==> src/rtl/block_ram_controller_if.sv <==
// Request/response bus between a core (master) and block_ram_controller (slave).
`default_nettype none

interface block_ram_controller_if #(
  parameter int WIDTH = 32
) ();
  localparam int B = WIDTH / 8;

  logic             req_valid;
  logic             req_ready;
  logic             req_write;
  logic [31:0]      req_addr;
  logic [WIDTH-1:0] req_wdata;
  logic [B-1:0]     req_wstrb;
  logic             resp_valid;
  logic             resp_ready;
  logic [WIDTH-1:0] resp_rdata;
  logic             resp_error;

  modport master (
    output req_valid, req_write, req_addr, req_wdata, req_wstrb, resp_ready,
    input  req_ready, resp_valid, resp_rdata, resp_error
  );

  modport slave (
    input  req_valid, req_write, req_addr, req_wdata, req_wstrb, resp_ready,
    output req_ready, resp_valid, resp_rdata, resp_error
  );
endinterface

`default_nettype wire

==> src/rtl/block_ram_controller.sv <==
// Byte-addressed request front end for a word-wide block RAM without byte enables;
// partial writes are done as read-modify-write. One request outstanding at a time.
`default_nettype none

module block_ram_controller #(
  parameter  int SIZE  = 1024,
  parameter  int WIDTH = 32,
  localparam int B     = WIDTH / 8,
  localparam int AW    = $clog2(SIZE / B),
  localparam int OFS   = $clog2(B)
) (
  input  logic                 clk,
  input  logic                 reset,
  block_ram_controller_if.slave bus,
  output logic                 ram_write_en,
  output logic [AW-1:0]        ram_write_address,
  output logic [WIDTH-1:0]     ram_write_data,
  output logic [AW-1:0]        ram_read_address,
  input  logic [WIDTH-1:0]     ram_read_data
);

  typedef enum logic [2:0] {
    IDLE       = 3'd0,
    RD_ISSUE   = 3'd1,
    RD_CAPTURE = 3'd2,
    WRITE      = 3'd3,
    RESP       = 3'd4
  } state_t;

  state_t           state, state_next;
  logic             wr_q;
  logic [WIDTH-1:0] wdata_q;
  logic [B-1:0]     wstrb_q;
  logic [WIDTH-1:0] rdata_q;
  logic             error_q;
  logic [WIDTH-1:0] merged;
  logic             accept;
  logic             range_err;
  logic             misalign;
  logic             req_err;
  logic             strb_full;
  logic             strb_zero;
  logic [AW-1:0]    index;

  assign accept    = bus.req_valid && (state == IDLE);
  assign range_err = bus.req_addr >= 32'(SIZE);
  assign req_err   = range_err || misalign;
  assign strb_full = &bus.req_wstrb;
  assign strb_zero = ~|bus.req_wstrb;
  assign index     = bus.req_addr[OFS+AW-1:OFS];

  generate
    if (OFS > 0) begin : g_align
      assign misalign = |bus.req_addr[OFS-1:0];
    end else begin : g_no_align
      assign misalign = 1'b0;
    end
  endgenerate

  for (genvar i = 0; i < B; i++) begin : g_merge
    assign merged[8*i +: 8] = wstrb_q[i] ? wdata_q[8*i +: 8] : ram_read_data[8*i +: 8];
  end

  assign bus.req_ready  = (state == IDLE);
  assign bus.resp_valid = (state == RESP);
  assign bus.resp_rdata = rdata_q;
  assign bus.resp_error = error_q;
  assign ram_write_en   = (state == WRITE) && !reset;

  always_ff @(posedge clk) begin
    if (reset) state <= IDLE;
    else       state <= state_next;
  end

  always_comb begin
    state_next = state;
    case (state)
      IDLE: begin
        if (accept) begin
          if (req_err || (bus.req_write && strb_zero)) state_next = RESP;
          else if (bus.req_write && strb_full)         state_next = WRITE;
          else                                         state_next = RD_ISSUE;
        end
      end
      RD_ISSUE:   state_next = RD_CAPTURE;
      RD_CAPTURE: state_next = wr_q ? WRITE : RESP;
      WRITE:      state_next = RESP;
      RESP:       if (bus.resp_ready) state_next = IDLE;
      default:    state_next = IDLE;
    endcase
  end

  always_ff @(posedge clk) begin
    if (reset) begin
      wr_q              <= 1'b0;
      wdata_q           <= '0;
      wstrb_q           <= '0;
      rdata_q           <= '0;
      error_q           <= 1'b0;
      ram_write_address <= '0;
      ram_write_data    <= '0;
      ram_read_address  <= '0;
    end else begin
      case (state)
        IDLE: begin
          if (accept) begin
            wr_q    <= bus.req_write;
            wdata_q <= bus.req_wdata;
            wstrb_q <= bus.req_wstrb;
            rdata_q <= '0;
            error_q <= req_err;
            if (!req_err && bus.req_write && strb_full) begin
              ram_write_address <= index;
              ram_write_data    <= bus.req_wdata;
            end else if (!req_err && !(bus.req_write && strb_zero)) begin
              ram_read_address  <= index;
            end
          end
        end
        RD_CAPTURE: begin
          // The read address still holds this request's word index.
          if (wr_q) begin
            ram_write_address <= ram_read_address;
            ram_write_data    <= merged;
          end else begin
            rdata_q <= ram_read_data;
          end
        end
        default: ;
      endcase
    end
  end

endmodule

`default_nettype wire
==> src/flat_wrapper.sv <==
// flat-port wrapper written by rule: the top's interface ports become plain ports
module block_ram_controller_flat 
#(
  parameter  int SIZE  = 1024,
  parameter  int WIDTH = 32,
  localparam int B     = WIDTH / 8,
  localparam int AW    = $clog2(SIZE / B),
  localparam int OFS   = $clog2(B)
)
  (clk, reset, ram_write_en, ram_write_address, ram_write_data, ram_read_address, ram_read_data, bus_req_valid, bus_req_write, bus_req_addr, bus_req_wdata, bus_req_wstrb, bus_resp_ready, bus_req_ready, bus_resp_valid, bus_resp_rdata, bus_resp_error);
  block_ram_controller_if #(.WIDTH(WIDTH)) bus_i ();
  input  logic clk;
  input  logic reset;
  output logic ram_write_en;
  output logic [AW-1:0] ram_write_address;
  output logic [WIDTH-1:0] ram_write_data;
  output logic [AW-1:0] ram_read_address;
  input  logic [WIDTH-1:0] ram_read_data;
  input wire logic [$bits(bus_i.req_valid)-1:0] bus_req_valid;
  input wire logic [$bits(bus_i.req_write)-1:0] bus_req_write;
  input wire logic [$bits(bus_i.req_addr)-1:0] bus_req_addr;
  input wire logic [$bits(bus_i.req_wdata)-1:0] bus_req_wdata;
  input wire logic [$bits(bus_i.req_wstrb)-1:0] bus_req_wstrb;
  input wire logic [$bits(bus_i.resp_ready)-1:0] bus_resp_ready;
  output wire logic [$bits(bus_i.req_ready)-1:0] bus_req_ready;
  output wire logic [$bits(bus_i.resp_valid)-1:0] bus_resp_valid;
  output wire logic [$bits(bus_i.resp_rdata)-1:0] bus_resp_rdata;
  output wire logic [$bits(bus_i.resp_error)-1:0] bus_resp_error;
  assign bus_i.req_valid = bus_req_valid;
  assign bus_i.req_write = bus_req_write;
  assign bus_i.req_addr = bus_req_addr;
  assign bus_i.req_wdata = bus_req_wdata;
  assign bus_i.req_wstrb = bus_req_wstrb;
  assign bus_i.resp_ready = bus_resp_ready;
  assign bus_req_ready = bus_i.req_ready;
  assign bus_resp_valid = bus_i.resp_valid;
  assign bus_resp_rdata = bus_i.resp_rdata;
  assign bus_resp_error = bus_i.resp_error;
  block_ram_controller #(.SIZE(SIZE), .WIDTH(WIDTH)) u_core (.clk(clk), .reset(reset), .bus(bus_i), .ram_write_en(ram_write_en), .ram_write_address(ram_write_address), .ram_write_data(ram_write_data), .ram_read_address(ram_read_address), .ram_read_data(ram_read_data));
endmodule
==> config.mk <==
export PLATFORM = asap7
export DESIGN_NAME = block_ram_controller_flat
export DESIGN_NICKNAME = d
export VERILOG_FILES = /design/src/rtl/block_ram_controller_if.sv /design/src/rtl/block_ram_controller.sv /design/src/flat_wrapper.sv
export SDC_FILE = /design/constraint.sdc
export NUM_CORES = 1
export LEC_CHECK = 0
export BUFFER_PORTS_ARGS = -buffer_cell BUFx2_ASAP7_75t_R
export CORE_MARGIN = 1
export CORE_UTILIZATION = 33
export CORNER = TC
export CTS_CLUSTER_SIZE = 20
export DETAILED_ROUTE_END_ITERATION = 10
export GPL_ROUTABILITY_DRIVEN = 1
export GPL_TIMING_DRIVEN = 0
export HOLD_SLACK_MARGIN = 12.0
export PLACE_DENSITY = 0.55
export SLEW_MARGIN = 0
export SYNTH_ARGS = -nofsm -noshare
export SYNTH_HDL_FRONTEND = slang
export SYNTH_SLANG_ARGS = --single-unit
==> constraint.sdc <==
# times in ps, capacitances in fF
create_clock -name clk -period 360 [get_ports clk]
set_input_delay 0 -clock clk [delete_from_list [all_inputs] [get_ports clk]]
set_output_delay 0 -clock clk [all_outputs]
set_load 3 [all_outputs]
==> results of run 1 <==
==> stage by stage <==
stage | hold WS, ps | instance area [sq um] | utilization [%] | cells | power (uW)
floorplan | 10.0 | 103 | - | 891 | 539
global placement | 30.9 | 120 | 39.0 | 1208 | 585
detailed placement | 30.8 | 120 | 39.0 | 1208 | 585
CTS | -46.4 | 145 | 46.8 | 1490 | 1110
global route | 11.8 | 152 | 49.3 | 1595 | 1150
finish | 13.4 | 152 | 49.3 | 1595 | 1130
==> path summary, 6_finish.rpt <==
kind	start	endpoint	slack (ps)	cells past startpoint
worst max register to register	u_core.state[0]	u_core.bus.resp_rdata[6]	16	8
worst min register to register	u_core.bus.resp_rdata[3]	u_core.bus.resp_rdata[3]	82	3
worst max-delay path	u_core.state[0]	u_core.bus.resp_rdata[6]	16	8
worst min-delay path	ram_read_data[30]	u_core.bus.resp_rdata[30]	13	7
==> cell families (layout without fill, tap and decap cells) <==
| family | after synthesis | in the layout | share of synthesized area, % |
|---|---|---|---|
| buf+inv | 185 | 759 | 10.9 |
| flops | 121 | 121 | 34.2 |
| compound gates | 224 | 224 | 21.9 |
| simple gates | 361 | 361 | 32.9 |
==> power breakdown <==
| group | total, uW | switching, uW | internal, uW |
|---|---|---|---|
| logic | 209 | 102 | 106 |
| registers | 423 | 8.60 | 414 |
| clock network | 495 | 170 | 325 |
==> area by class of cell <==
class | count | area, sq um
multi-input combinational | 585 | 56.5
clock buffer | 29 | 5.67
buffer | 86 | 6.84
tap | 130 | 3.79
fill | 1675 | 157
inverter | 99 | 4.40
timing repair buffer | 543 | 39.6
clock inverter | 2 | 0.146
sequential | 121 | 35.3
==> routing by layer <==
layer | vias up | wire length, um | GRT usage (%)
M1 | 4230 | - | -
M2 | 5850 | 1390 | 23.9
M3 | 670 | 1690 | 20.8
M4 | 118 | 333 | 3.47
M5 | 0 | 118 | 2.43
M6 | 0 | 0 | 0
M7 | - | 0 | 0
==> state kept, by name (all words and copies together) (netlist names) <==
name	flops
u_core.ram_read_address	8
u_core.ram_write_data	32
u_core.wstrb_q	4
u_core.wdata_q	32
u_core.bus.resp_error	1
u_core.wr_q	1
u_core.state	3
u_core.ram_write_address	8
u_core.bus.resp_rdata	32
==> cell usage in the layout (no fill, tap or decap), types with 33 or more instances in the layout <==
| cell type | instances |
|---|---|
| AO21x1 | 107 |
| AOI21x1 | 35 |
| DFFHQNx1 | 121 |
| OA211x2 | 39 |
| BUFx2 | 620 |
| OR3x1 | 83 |
| AND5x1 | 41 |
| INVx1 | 98 |
| NAND2x1 | 77 |
| NOR2x1 | 37 |
| AND3x1 | 73 |
| OA21x2 | 33 |
==> worst min-delay path: stages <==
cell	delay (ps)
BUFx2	15
BUFx2	19
BUFx2	19
NAND2x1	11
BUFx2	18
AOI21x1	8
BUFx2	18
==> metrics.txt, run 1 <==
CTS tree=done; power density cells=7400 mW/mm^2; Vias/cell=6.81; Final ANT Viol Nets=0; First DRT Iteration DRCs=117; post-CTS setup buffers=0; DIE AREA=around 390 sq um; final setup margin=16.2 ps; Syn-to-layout area delta=47.7%; Post-Syn Nets=996; Mapped Area=103 sq um; syn_area_per_cell=0.116 sq um; pin count of the biggest net entering global routing=17; final hold vios=0; TritonRoute pass-1 iters=4; Crit-path slowest cell=DFFHQNx1; final wirelength=3530 um; H-tree levels=4; ANT cells=0; CP startpoint kind=flip-flop; Leak=0.155 uW; number of cell rows=65; setup violators final=0; global-route wire length before repair=5030 um; Primary FF master, synth=DFFHQNx1; Crit. End Element=flip-flop; Post-synth top cells=121 x DFFHQNx1, 107 x AO21x1, 98 x INVx1; vias in the first global route=9619; crit-path max cell delay=74 ps; Synth Warn #=1; data arrival time of the critical path=approximately 410 ps; worst path bufs/invs=3; ys async rst share=0%; Via Count=10868; Slew HR=76.6%; cts bufs inserted=17; total track usage=10.4%; share of the synthesized area in the top cell type=34.2%; WL per Instance=2.21 um; Synth area leader=DFFHQNx1; Crit Path Class=flip-flop to flip-flop; hold crit path type=primary input to flip-flop; Hold Buf Count CTS=251; Overflow after GRT=0; RSZ-0062 raised after global routing=false; Max Fclk=2910 MHz; crit-path max FO=10; TNS Setup=0 ps; worst path cell trace=NAND2x2, NOR2x1, AND2x2, BUFx2, NAND2x1, BUFx2, AOI21x1, BUFx2; max-cap violations=0; core area=309 sq um; detailed placement HPWL=2370 um; port bufs=187; Die Y=19.7 um; share of cells above drive strength 1=51.7%; CTS root buffer=BUFx4; delay-heaviest family, CP=simple AND/OR/NAND/NOR gates; Reg clk slew, reported paths=15 ps; Synth area leaders=DFFHQNx1 34%, AO21x1 9.1%, OR3x1 7.0%; most frequent cell after synthesis=DFFHQNx1; worst IR drop on VDD=around 2.9 mV; #FFs+latches synth=121; sequential fraction of the synthesis area=34.2%; Syn Inst Count=around 890; most frequent CP cell=BUFx2; Ports=189; post-CTS sizing=0; Worst Tran Pin Value=75.0 ps; detailed-route DRC error count=0; GP Congestion=0.569; synth unique cells=30; pre-CTS setup slack=50.6 ps; Final Max Slew Viols=0; Die X=19.7 um; Fin Clk Skew=5.22 ps; fin crit period=344 ps; Final period util=a little over nine tenths; later-pin clock latency in the skew report=85 ps; initial core utilization=33.3%; Critical Path RT=431 ps; status=finished clean; Sink Count=121; CTS Buffer Depth=2; Final #Nets=~1600
No activity file was read; power rests on OpenSTA's default activity.
==> inputs of run 2 (changes only) <==
--- a/config.mk
+++ b/config.mk
@@ -5,6 +5,7 @@
 export SDC_FILE = /design/constraint.sdc
 export NUM_CORES = 1
 export LEC_CHECK = 0
+export ABC_AREA = 1
 export BUFFER_PORTS_ARGS = -buffer_cell BUFx2_ASAP7_75t_R
 export CORE_MARGIN = 1
 export CORE_UTILIZATION = 33
==> run 2 against run 1 <==
Compared with the run above:
- global-route usage is 1.5 points lower
- flip-flop and latch count stayed put
- combinational power grew to 5.2 times the previous value
- register-to-register slack better by 26 ps
==> metrics.txt, run 2 <==
initial core utilization=33.5%; TNS Setup=0 ps; Crit Path Class=flip-flop to flip-flop; global-route wire length before repair=4090 um; post-placement cell count=roughly 1100; Hold Buf Count CTS=224; Mapped Area=97.5 sq um; total track usage=8.88%; ANT cells=0; Final Max Slew Viols=0; ys async rst share=0%; Overflow after GRT=0; detailed placement HPWL=1890 um; synth unique cells=25; RSZ-0062 raised after global routing=false; GP Congestion=approximately 0.53; final non-filler cell area=approximately 140 sq um; sequential fraction of the synthesis area=36.2%; Sink Count=121; status=finished clean; #FFs+latches synth=about 120; DIE AREA=368 sq um; Post-Syn Nets=870; Primary FF master, synth=DFFHQNx1; CTS root buffer=BUFx4; r2r worst-path depth=10; Critical Path RT=429 ps; Worst Tran Pin Value=~120 ps; Leak=0.134 uW; Placed Instance Area=115 sq um; pin count of the biggest net entering global routing=17; multi-input logic area=52.8 sq um; core area=roughly 290 sq um; worst IR drop on VDD=~4.7 mV; data arrival time of the critical path=387 ps; Crit. End Element=flip-flop; CTS Buffer Depth=2; post-CTS setup buffers=0; later-pin clock latency in the skew report=84 ps; Syn Inst Count=765; Die X=19.2 um; vias in the first global route=8102; Max Fclk=3140 MHz; WL per Instance=1.92 um; final wirelength=2780 um; Post-synth top cells=121 x DFFHQNx1, 93 x INVx1, 76 x NAND2x1; post-CTS sizing=0; Final period util=88.4%; total design power=2120 uW; register area=35.3 sq um; setup violators final=0; Synth Warn #=1; Ports=189; fin cells=1448; TritonRoute pass-1 iters=4; Synth area leaders=DFFHQNx1 36%, NAND3x1 8.1%, NAND2x1 6.8%; Via Count=8871; Syn-to-layout area delta=48.4%; crit path to=u_core.ram_write_data[15]; Final #Nets=about 1400; First DRT Iteration DRCs=150; Worst R2R Start=u_core.state[2]; Slew HR=between 60% and 70%; crit-path max FO=10; cts bufs inserted=17; fin crit period=318 ps; Fin Clk Skew=5.59 ps; Die Y=19.2 um; Vias/cell=about 6.1; hold crit path type=primary input to flip-flop; final hold vios=0; share of cells above drive strength 1=55.7%; port bufs=between 150 and 200; Hold WS=11.4 ps; power density cells=14700 mW/mm^2; fillers=1596; R2R setup slack=~42 ps; max-cap violations=0; share of the synthesized area in the top cell type=36.2%; most frequent cell after synthesis=DFFHQNx1; detailed-route DRC error count=0; Synth area leader=DFFHQNx1; Reg clk slew, reported paths=16 ps; FF-to-FF End=u_core.ram_write_data[15]; commonest non-fill, non-tap cells in the layout=576 x BUFx2, 121 x DFFHQNx1, 93 x INVx1; CP startpoint kind=flip-flop; syn_area_per_cell=0.127 sq um; commonest non-fill, non-tap cell in the layout=BUFx2; crit path from=u_core.state[2]; number of cell rows=63; H-tree levels=4; Final ANT Viol Nets=0; CTS tree=done
-- run 2: worst min-delay path by stage --
stage,from,endpoint,slack [ps],cells after the start
3_3_place_gp,bus_req_valid,u_core.state[2],33,3
3_5_place_dp,bus_req_valid,u_core.state[2],33,3
2_1_floorplan,bus_req_valid,u_core.state[2],7,2
5_1_grt,reset,u_core.ram_write_data[20],12,5
4_1_cts,ram_read_data[8],u_core.bus.resp_rdata[8],-44,3
6_report,reset,u_core.ram_write_data[18],11,5
-- run 2: critical path, cell delays in order, from the launching register on --
cell      delay [ps]
DFFHQNx1          66
AND3x1            34
BUFx6f            20
NAND2x2           15
INVx2             18
NOR2x2            23
INVx2             26
BUFx3             40
NAND3x1           18
AOI21x1           14
BUFx2             21
-- run 2: through the flow --
step / util (%) / setup slack, ps
floorplan: - / 99.4
global placement: 39.4 / 63.2
detailed placement: 39.4 / 64.2
CTS: 46.8 / 56.9
global route: 49.7 / 34.0
finish: 49.7 / 41.9
-- run 2: final cells by class --
cell class              instances  area share [%]
plain buffers                  63            3.57
clock buffers                  24            3.14
clock inverters                 8           0.474
inverters                      96            2.93
multi-input cells             485            36.5
flip-flops and latches        121            24.4
well taps                     126            2.54
repair buffers                525            26.5
-- run 2: logic make-up after synthesis --
family / after synthesis / synth area share, %
simple gates: 237 / 25.7
compound gates: 248 / 28.4
buf+inv: 159 / 9.65
flops: 121 / 36.2
-- run 2: layer usage --
metal / GRT usage [%] / vias up / wire length, um
M7: 0 / - / 0
M6: 0 / 0 / 0
M5: 2.46 / 0 / 108
M4: 3.03 / 117 / 222
M3: 17.4 / 436 / 1310
M2: 20.5 / 4692 / 1140
M1: - / 3626 / -
-- run 2: power breakdown --
part	internal, uW	switching (uW)
Combinational	444	634
Sequential	557	39.3
Clock	268	180
==> inputs of run 3 (changes only) <==
--- a/config.mk
+++ b/config.mk
@@ -6,16 +6,16 @@
 export NUM_CORES = 1
 export LEC_CHECK = 0
 export ABC_AREA = 1
-export BUFFER_PORTS_ARGS = -buffer_cell BUFx2_ASAP7_75t_R
 export CORE_MARGIN = 1
 export CORE_UTILIZATION = 33
 export CORNER = TC
 export CTS_CLUSTER_SIZE = 20
 export DETAILED_ROUTE_END_ITERATION = 10
+export DONT_BUFFER_PORTS = 1
 export GPL_ROUTABILITY_DRIVEN = 1
 export GPL_TIMING_DRIVEN = 0
 export HOLD_SLACK_MARGIN = 12.0
-export PLACE_DENSITY = 0.55
+export PLACE_DENSITY = 0.49
 export SLEW_MARGIN = 0
 export SYNTH_ARGS = -nofsm -noshare
 export SYNTH_HDL_FRONTEND = slang
==> run 3 against run 2 <==
Compared with the run above:
- the run now ends with negative hold slack unresolved
- worst hold slack got worse by 40 ps
- flip-flop and latch count stayed put
- register-to-register slack got worse by 9 ps
- clock skew increased by 0.14 ps
- final cell count fell by 7.9%
- non-clock buffer count down 114
- power up 6.7%
- design area fell by 4.6%
- routed wire length rose by 0.94%
- critical path depth is the same
- highest routed layer is now M7
- first-iteration DRC count shrank 37%
- fmax down 2.7%
==> metrics.txt, run 3 (synthesis gave the netlist of run 2 again) <==
Sink Count=between 100 and 150; hold crit path type=primary input to flip-flop; WL per Instance=around 2.1 um; Critical Path RT=approximately 440 ps; crit-path max cell delay=66 ps; Final #Nets=1300; later-pin clock latency in the skew report=between 80 and 90 ps; status=finished, violations left; max-cap violations=0; Fin Clk Skew=5.73 ps; detailed placement HPWL=1930 um; failing checks=negative hold slack; worst path bufs/invs=6; RSZ-0062 raised after global routing=false; CTS tree=done; commonest non-fill, non-tap cells in the layout=460 x BUFx2, 121 x DFFHQNx1, 93 x INVx1; Crit. End Element=flip-flop; power density cells=16400 mW/mm^2; Die Y=19.2 um; worst path cell trace=AND3x1, BUFx6f, NAND2x2, BUFx3, BUFx3, NAND2x1, OA211x2, BUFx2, BUFx2, BUFx2; final wirelength=2800 um; detailed-route DRC error count=0; DIE AREA=368 sq um; Reg clk slew, reported paths=approximately 15 ps; most frequent CP cell=BUFx2; Max Fclk=3060 MHz; Crit-path slowest cell=DFFHQNx1; ANT cells=0; initial core utilization=about a third; Die X=19.2 um; TNS Setup=0 ps; CP startpoint kind=flip-flop; number of cell rows=63; CTS Buffer Depth=2; Final ANT Viol Nets=0; First DRT Iteration DRCs=95; total track usage=8.85%; final hold vios=31; pin count of the biggest net entering global routing=17; crit-path max FO=10; Syn-to-layout area delta=41.6%; setup violators final=0; cts bufs inserted=17; delay-heaviest family, CP=buffers and inverters; data arrival time of the critical path=406 ps; Worst Tran Pin Value=120 ps; final non-filler cell area=138 sq um; core area=291 sq um; TritonRoute pass-1 iters=4; post-CTS setup buffers=0; Leak=0.126 uW; Hold WS=-28.3 ps; commonest non-fill, non-tap cell in the layout=BUFx2; Crit Path Class=flip-flop to flip-flop; Ports=around 190; post-CTS sizing=0; CTS root buffer=BUFx4; worst IR drop on VDD=between 5 and 6 mV; fin crit period=327 ps; Overflow after GRT=0; port bufs=0; Vias/cell=6.36; GP Congestion=0.542; Hold Buf Count CTS=between 150 and 200; Via Count=approximately 8500; Final Max Slew Viols=0; global-route wire length before repair=between 4000 and 5000 um; share of cells above drive strength 1=51.5%; Slew HR=62.6%; Placed Instance Area=approximately 100 sq um; Final period util=between 90% and 100%; vias in the first global route=roughly 7600; H-tree levels=4
run 3: worst reg2reg max path: cells and delay by family, from the launching register on:
family	cells	stage delay [ps]
flops	1	66
buf+inv	6	154
simple gates	3	66
compound gates	1	36
run 3: per-layer routing:
| layer | wire, um | global-route usage (%) | vias up |
|---|---|---|---|
| M1 | - | - | 3398 |
| M4 | 234 | 3.87 | 139 |
| M3 | 1350 | 17.5 | 469 |
| M6 | 0 | 0 | 2 |
| M7 | 2 | 0 | - |
| M5 | 136 | 2.85 | 2 |
| M2 | 1080 | 19.1 | 4477 |
run 3: through the flow:
step           setup slack (ps)  std cells  hold WS [ps]  total power [uW]  util [%]
6_report                   33.2       1334         -28.3              2260      47.4
4_1_cts                    50.6       1109         -64.7              2160      41.8
3_3_place_gp               58.9        891          8.49              1480      34.7
5_1_grt                    20.6       1334         -32.5              2340      47.4
3_5_place_dp               57.8        891          8.99              1490      34.7
2_1_floorplan              99.4        765          6.73              1380         -
run 3: where the power goes:
part | switching (uW) | internal (uW)
sequential | 40.1 | 557
combinational | 635 | 453
clock | 195 | 384
total | 870 | 1390
run 3: path summary, 6_finish.rpt:
| path | depth (start not counted) | slack (ps) | start | end |
|---|---|---|---|---|
| worst min register to register | 3 | 77 | u_core.ram_write_data[28] | u_core.ram_write_data[28] |
| worst max register to register | 10 | 33 | u_core.state[1] | u_core.wdata_q[25] |
| worst min-delay path | 4 | -28 | bus_req_addr[6] | u_core.ram_write_address[4] |
| worst max-delay path | 10 | 33 | u_core.state[1] | u_core.wdata_q[25] |
run 3: cell type report:
type                       instances  area, sq um
clock buffer                      25         6.27
buffer                            63         5.16
multi-input combinational        485         52.8
timing repair buffer             411         30.0
sequential                       121         35.3
clock inverter                     7        0.642
inverter                          96         4.24
tap                              126         3.67
fill                            1510          153
